## config.mk

```make
export PLATFORM = asap7
export DESIGN_NAME = cal_coef_scheduler
export DESIGN_NICKNAME = d
export VERILOG_FILES = /design/src/rtl/cal_coef_scheduler.sv
export SDC_FILE = /design/constraint.sdc
export NUM_CORES = 2
export LEC_CHECK = 0
export ABC_AREA = 0
export CAP_MARGIN = 25
export CORE_AREA = 1.5 1.5 52.7 52.9
export CORNER = BC
export CTS_CLUSTER_SIZE = 8
export DETAILED_ROUTE_END_ITERATION = 12
export DIE_AREA = 0 0 54.2 54.4
export DONT_BUFFER_PORTS = 1
export GPL_ROUTABILITY_DRIVEN = 0
export GPL_TIMING_DRIVEN = 0
export HOLD_SLACK_MARGIN = 12.0
export PLACE_DENSITY = 0.75
export SYNTH_ARGS = -nofsm -noshare
export SYNTH_HDL_FRONTEND = slang
export SYNTH_SLANG_ARGS = --single-unit
```

## constraint.sdc

```tcl
# times in ps, capacitances in fF
create_clock -name sys_clk -period 740 [get_ports sys_clk]
set_clock_uncertainty 10 [all_clocks]
set_input_delay 37 -clock sys_clk [delete_from_list [all_inputs] [get_ports sys_clk]]
set_output_delay 37 -clock sys_clk [all_outputs]
set_load 0.5 [all_outputs]
```

## src/rtl/cal_coef_scheduler.sv

```systemverilog
// Ping-pong calibration coefficient tables stepped once per ADC frame.
// Shadow writes, commit-at-boundary swap, frame marker protocol checking.
module cal_coef_scheduler #(
    parameter int TBL_DEPTH = 16,
    parameter int AW        = 4
) (
    input  logic          sys_clk,
    input  logic          rst_n,
    input  logic          adc_data_cha_sop,
    input  logic          adc_data_cha_eop,
    input  logic          adc_data_cha_valid,
    input  logic          cfg_wr_en,
    input  logic [AW-1:0] cfg_wr_addr,
    input  logic [31:0]   cfg_wr_cha,
    input  logic [31:0]   cfg_wr_chb,
    input  logic [AW:0]   cfg_tbl_len,
    input  logic          cfg_commit,
    output logic          cfg_ready,
    output logic          commit_pending,
    output logic          tbl_valid,
    output logic [AW-1:0] coef_index,
    output logic [31:0]   Calibration_IQCHA,
    output logic [31:0]   Calibration_IQCHB,
    output logic          frame_err
);

    localparam logic [31:0] UNITY   = 32'h0000_1000;
    localparam logic [AW:0] DEPTH_L = TBL_DEPTH[AW:0];

    typedef enum logic {IDLE, IN_FRAME} state_t;

    state_t        state, state_n;
    logic          bank_sel, bank_sel_n;
    logic [AW-1:0] idx_n;
    logic          tbl_valid_n, pending_n;
    logic          applied, applied_n;
    logic [AW:0]   len, len_n;
    logic          eop_q;
    logic          err_n, boundary, accept, swap;
    logic          vsop, veop;

    logic [31:0] mem_a [0:2*TBL_DEPTH-1];
    logic [31:0] mem_b [0:2*TBL_DEPTH-1];
    logic [31:0] rd_a, rd_b;

    assign vsop      = adc_data_cha_valid & adc_data_cha_sop;
    assign veop      = adc_data_cha_valid & adc_data_cha_eop;
    assign cfg_ready = ~commit_pending;

    always_comb begin
        state_n     = state;
        err_n       = 1'b0;
        boundary    = 1'b0;
        bank_sel_n  = bank_sel;
        idx_n       = coef_index;
        tbl_valid_n = tbl_valid;
        pending_n   = commit_pending;
        applied_n   = 1'b0;
        len_n       = len;

        case (state)
            IDLE: begin
                if (vsop) begin
                    if (veop) boundary = 1'b1;
                    else      state_n  = IN_FRAME;
                    // sop landing right after an eop leaves no frame gap
                    if (eop_q) err_n = 1'b1;
                end else if (veop) begin
                    err_n = 1'b1;
                end
            end
            IN_FRAME: begin
                if (vsop) err_n = 1'b1;
                if (veop) begin
                    boundary = 1'b1;
                    state_n  = IDLE;
                end
            end
            default: state_n = IDLE;
        endcase

        accept = cfg_commit & ~commit_pending;
        // An idle commit swaps at once; `applied` keeps pending visible one cycle
        swap   = (commit_pending & ~applied & boundary) |
                 (accept & (boundary | ((state == IDLE) & ~vsop)));

        if (accept) begin
            pending_n = 1'b1;
            applied_n = swap;
            if (cfg_tbl_len == '0)          len_n = {{AW{1'b0}}, 1'b1};
            else if (cfg_tbl_len > DEPTH_L) len_n = DEPTH_L;
            else                            len_n = cfg_tbl_len;
        end else if (applied | swap) begin
            pending_n = 1'b0;
        end

        if (swap) begin
            bank_sel_n  = ~bank_sel;
            idx_n       = '0;
            tbl_valid_n = 1'b1;
        end else if (boundary & tbl_valid) begin
            if ({1'b0, coef_index} >= len - 1'b1) idx_n = '0;
            else                                  idx_n = coef_index + 1'b1;
        end
    end

    always_ff @(posedge sys_clk) begin
        if (!rst_n) begin
            state             <= IDLE;
            bank_sel          <= 1'b0;
            coef_index        <= '0;
            tbl_valid         <= 1'b0;
            commit_pending    <= 1'b0;
            applied           <= 1'b0;
            len               <= {{AW{1'b0}}, 1'b1};
            eop_q             <= 1'b0;
            frame_err         <= 1'b0;
            Calibration_IQCHA <= UNITY;
            Calibration_IQCHB <= UNITY;
        end else begin
            state             <= state_n;
            bank_sel          <= bank_sel_n;
            coef_index        <= idx_n;
            tbl_valid         <= tbl_valid_n;
            commit_pending    <= pending_n;
            applied           <= applied_n;
            len               <= len_n;
            eop_q             <= boundary;
            frame_err         <= err_n;
            Calibration_IQCHA <= tbl_valid ? rd_a : UNITY;
            Calibration_IQCHB <= tbl_valid ? rd_b : UNITY;
        end
    end

    // Table RAM: read addressed by next-state bank/index, not reset
    always_ff @(posedge sys_clk) begin
        if (cfg_wr_en && !commit_pending) begin
            mem_a[{~bank_sel, cfg_wr_addr}] <= cfg_wr_cha;
            mem_b[{~bank_sel, cfg_wr_addr}] <= cfg_wr_chb;
        end
        rd_a <= mem_a[{bank_sel_n, idx_n}];
        rd_b <= mem_b[{bank_sel_n, idx_n}];
    end

endmodule
```

Yosys cells after proc, flatten, opt, wreduce, memory -nomap -nowiden. Memory sizes are Yosys's and may differ from the RTL's. A register that Yosys moved wholly into a read port is not among the register bits. Index checks and enable logic that the tools add are counted.

Add/sub/neg operators: 2. Order comparisons: 2. Muxes and demuxes: 20. Bitwise logic cells: 16. Reduce and logical (&&, ||, !) cells: 6.

Operator list (number): 1-bit two-way mux (12); 4-bit two-way mux (3); 5-bit two-way mux (2); 1-bit bitwise AND (8); 1-bit case mux with 2 select lines (3); 4-bit by 5-bit >= comparator with 1-bit output (1); 5-bit > comparator, second input constant (1); 5-bit logical NOT (1); 1-bit NOT (5); 5-bit by 1-bit subtractor with 5-bit output, second input constant (1); 4-bit by 1-bit adder with 4-bit output, second input constant (1); 2-bit AND reduction (2); 1-bit bitwise OR (3); 2-bit nonzero test (1); 1-bit logical AND (1); 1-bit logical NOT (1).

Flip-flop bits (word level): 80. RAM bits: 2048. Input port bits: 80. Output and inout port bits: 72. Word-level logic and storage cells: 59. Memories kept: 2.

Memories: mem_a (depth 32, width 32, rd ports 1, clocked after memory_dff 1, write ports 1, line 42) `logic [31:0] mem_a [0:2*TBL_DEPTH-1];`; mem_b (depth 32, width 32, rd ports 1, clocked after memory_dff 1, write ports 1, line 43) `logic [31:0] mem_b [0:2*TBL_DEPTH-1];`.

Depth between registers and ports, before layout.
Depth after elaboration: 10. Depth in mapped cells: 13. Gate-level depth less buffers: 9.

Least setup slack after synthesis. OpenSTA, ideal clock, no wires.

Path type: reg-to-reg. Start point: register len[1]. End point: register rd_b[22], read port of mem_b. Arrival: 287.3 ps. Required time: 715.3 ps. Setup slack: 428.0 ps. Cell stages (with the launch flop): 13. Path buffers: 3. Clock period less this slack: 312.0 ps. Cell sequence: DFFHQNx1 > AND3x1 > XNOR2x2 > AO33x2 > OR2x2 > OA21x2 > BUFx3 > BUFx3 > BUFx4f > NAND2x1 > AO32x1 > NAND2x1 > AOI22x1.

Word-level cells in the longest chain between the ends: 5.

RTL lines: from (decl) (line 37) `logic [AW:0] len, len_n;`; from (signal assigned) (line 115) `len <= {{AW{1'b0}}, 1'b1};`; from (signal assigned) (line 127) `len <= len_n;`; 5-bit by 1-bit subtractor with 5-bit output (line 102) `if ({1'b0, coef_index} >= len - 1'b1) idx_n = '0;`; 4-bit by 5-bit >= comparator with 1-bit output (line 102); 4-bit two-way mux (line 102); 4-bit two-way mux (line 101) `end else if (boundary & tbl_valid) begin`; 4-bit two-way mux (line 97) `if (swap) begin`; to (decl) (line 44) `logic [31:0] rd_a, rd_b;`.

Every way passes these cells. A chain may end at the register's enable or synchronous reset.

Final worst setup path.
Start point: register coef_index[1]. End point: register rd_b[0], read port of mem_b.

Word-level cells in the longest chain between the ends: 4. Elaborated cells between the ends (all ways): 5.

RTL lines: from (decl) (line 21) `output logic [AW-1:0] coef_index,`; from (signal assigned) (line 123) `coef_index <= idx_n;`; 4-bit by 1-bit adder with 4-bit output or 4-bit by 5-bit >= comparator with 1-bit output (tied branches) (line 103, 102); 4-bit two-way mux (line 102); 4-bit two-way mux (*) (line 101); 4-bit two-way mux (*) (line 97).

Every way passes the cells marked *; elsewhere a longest branch is shown, timed or not.

==> reports/results.ini <==
[run_status]
status = finished, final reports clean

[synthesis]
synth_area_um2 = 1440
ys.warnings.count = 1
synth.net_count = 11100
avgSynthCellArea_um2 = 0.130
seq_area_frac_synth_pct = 44.5
synth-seq-cells = 2192
synthCells = 11100
synth.distinct_cells = 31

[finish]
fillers = 12400
num_antenna_cells = 0
layout.nets = 12200
final_util_pct = 63.1
drive_gt1_share_pct = 28.7
fin_area_um2 = 1650
syn2layout_area_growth_pct = 14.7

[clock_network]
cts_inserted_buffers = 311
htreeDepth = 5
clk-insertion-delay-late_ps = 107
ctsLongestPathBuffers = 4
postCtsSetupRepairBufs = 0
cts.sinks = 2192
ctsHoldBuffers = 713
cts_tree = done
clk_pin_slew_ps = 9
cts-root-buf = BUFx16f
cts_resized = 0

[placed_design]
dpl.hpwl_um = 35600
port_buffers = 0
placed_area_um2 = 1450

[detailed_routing]
drt-total-wl_um = 50600
ant_nets = 0
vias = 115000
avgViaCountPerCell = 9.07
drt_iter0_markers = 3152
drc = 0
drt_first_pass_iters = 6
wl_per_cell_um = 3.99

[timing]
fmax_mhz = 2160
maxSlewViolCount = 0
tns_ps = 0
final_hold_viol_count = 0
setup_viol = 0
fin_crit_ps = 463
fin_crit_sh_pct = 62.5
tightest_slew_ps = 193
rsz0062_at_grt = false
relSlewSlack_pct = 39.6

[die]
coreArea_um2 = 2610
boundaryPins = 152
die_x_um = 54.2
die_area_um2 = 2950
rows = 189
initial_utilization_pct = 55.0
die_h_um = 54.4

[worst_setup_path]
cp_top_family = compound AO/OA/AOI/OAI gates
worstSetupPathType = register to register
path_max_fanout = 10
cp.required_ps = 817
end_kind = register
timing.critical_path.buf_inv = 3
arrival_ps = 540
startpoint_type = register
max_stage_delay_ps = 81
crit_top_cell = BUFx2
worstPathCellList = BUFx2 > OR3x1 > OA211x2 > AOI21x1 > OA21x2 > BUFx2 > NOR2x1 > BUFx2 > AO32x1 > AOI22x1
slowest_stage = NOR2x1

[global_route]
grt_start_max_net_pins = 14
grtUsageTotal_pct = 19.6
first_global_vias = 99100
grt_pass1_wl_um = 68300
overflow = 0

[hold_path]
hold_path.class = register to register

[power_and_ir_drop]
power.leakage_nw = 1070
ir_worst_vdd_v = 0.00425
p_per_area_nw_per_um2 = 12400

[flow_run]
maxCapViolations = 0

metrics by stage:
stage	power [mW]	hold slack (ps)	instances	setup WS (ps)
final	20.4	13.9	12700	277
after global routing	20.7	16.8	12700	278
after CTS	20.3	12.1	12700	295
after detailed placement	12.5	21.6	11600	307
after global placement	12.4	21.3	11600	310
after floorplan	11.9	20.4	11100	428
cell families after synthesis:
| logic type | share of synthesized area [%] |
|---|---|
| flops | 44.5 |
| buf+inv | 6.15 |
| xor+xnor | 0.102 |
| compound gates | 27.1 |
| simple gates | 22.1 |
area by class of cell:
class / count / area (µm²) / share of cell area [%]
multi-input cells: 7639 / 708 / 43.0
inverters: 91 / 4.04 / 0.245
clock inverters: 21 / 8.84 / 0.536
plain buffers: 1141 / 84.2 / 5.11
flip-flops and latches: 2192 / 639 / 38.8
repair buffers: 713 / 52.0 / 3.15
well taps: 569 / 16.6 / 1.01
clock buffers: 316 / 134 / 8.15
power by group:
part,internal (mW),switching (mW)
combinational,2.68,1.88
clock,5.55,2.19
sequential,7.05,1.06
synth_stat cells, drive strengths merged:
cell type / instances / area (µm²)
INV: 91 / 4.04
BUF: 1141 / 84.2
OA21: 334 / 34.1
OA22: 1 / 0.146
OA211: 10 / 1.17
NOR2: 2123 / 186
AND2: 799 / 69.9
AO33: 1 / 0.146
AO21: 2882 / 252
NAND2: 339 / 29.7
OR2: 132 / 11.5
XNOR2: 9 / 1.46
AND4: 7 / 0.714
AO221: 261 / 38.1
AO22: 124 / 16.3
NAND3: 2 / 0.321
OAI21: 132 / 15.4
AND3: 15 / 1.31
AOI21: 3 / 0.350
DFFHQN: 2192 / 639
OR4: 4 / 0.408
AO32: 191 / 22.3
OR3: 205 / 17.9
NOR3: 1 / 0.160
AOI22: 64 / 9.33
flip-flops by register name (all words and copies together) (netlist names):
name,count
Calibration_IQCHB,32
eop_q,1
bank_sel,1
tbl_valid,1
mem_b,1024
state,1
len,5
commit_pending,1
mem_a,1024
rd_a,32
coef_index,4
rd_b,32
Calibration_IQCHA,32
frame_err,1
applied,1
worst register-to-register path, stage delays in order, from the launching register on:
cell and delay, ps:
DFFHQNx1 34, BUFx2 26, OR3x1 36, OA211x2 28, AOI21x1 33, OA21x2 44
BUFx2 40, NOR2x1 85, BUFx2 55, AO32x1 34, AOI22x1 19
path summary, 6_finish.rpt:
path | cells past startpoint | start | to | slack, ps
worst min-delay path | 1 | rd_b[17] | Calibration_IQCHB[17] | 14
worst max-delay path | 10 | coef_index[1] | rd_b[0] | 277
worst min register to register | 1 | rd_b[17] | Calibration_IQCHB[17] | 14
worst max register to register | 10 | coef_index[1] | rd_b[0] | 277
cell usage in the layout, fill, tap and decap left out, types with 8 or more instances in the layout:
cell / n
BUFx16f: 33
NOR2x1: 2123
OR2x2: 132
NAND2x1: 339
AO221x1: 261
AO22x1: 124
AND3x1: 15
DFFHQNx1: 2192
OR3x1: 205
BUFx4f: 8
BUFx3: 39
XNOR2x2: 8
BUFx2: 1805
AOI22x1: 64
OAI21x1: 132
AO32x1: 191
OA211x2: 10
AND2x2: 799
OA21x2: 334
CKINVDCx12: 10
AO21x1: 2882
INVx1: 88
BUFx24: 283
per-layer routing:
| layer | vias to the layer above | routed length, µm | track usage, % |
|---|---|---|---|
| M1 | 39400 | - | - |
| M2 | 61800 | 14700 | 40.2 |
| M3 | 11900 | 22800 | 38.1 |
| M4 | 1748 | 10200 | 11.9 |
| M5 | 166 | 2480 | 5.78 |
| M6 | 18 | 348 | 0.841 |
| M7 | - | 47 | 0.143 |
Note: power is estimated with default switching activity, not from simulation.
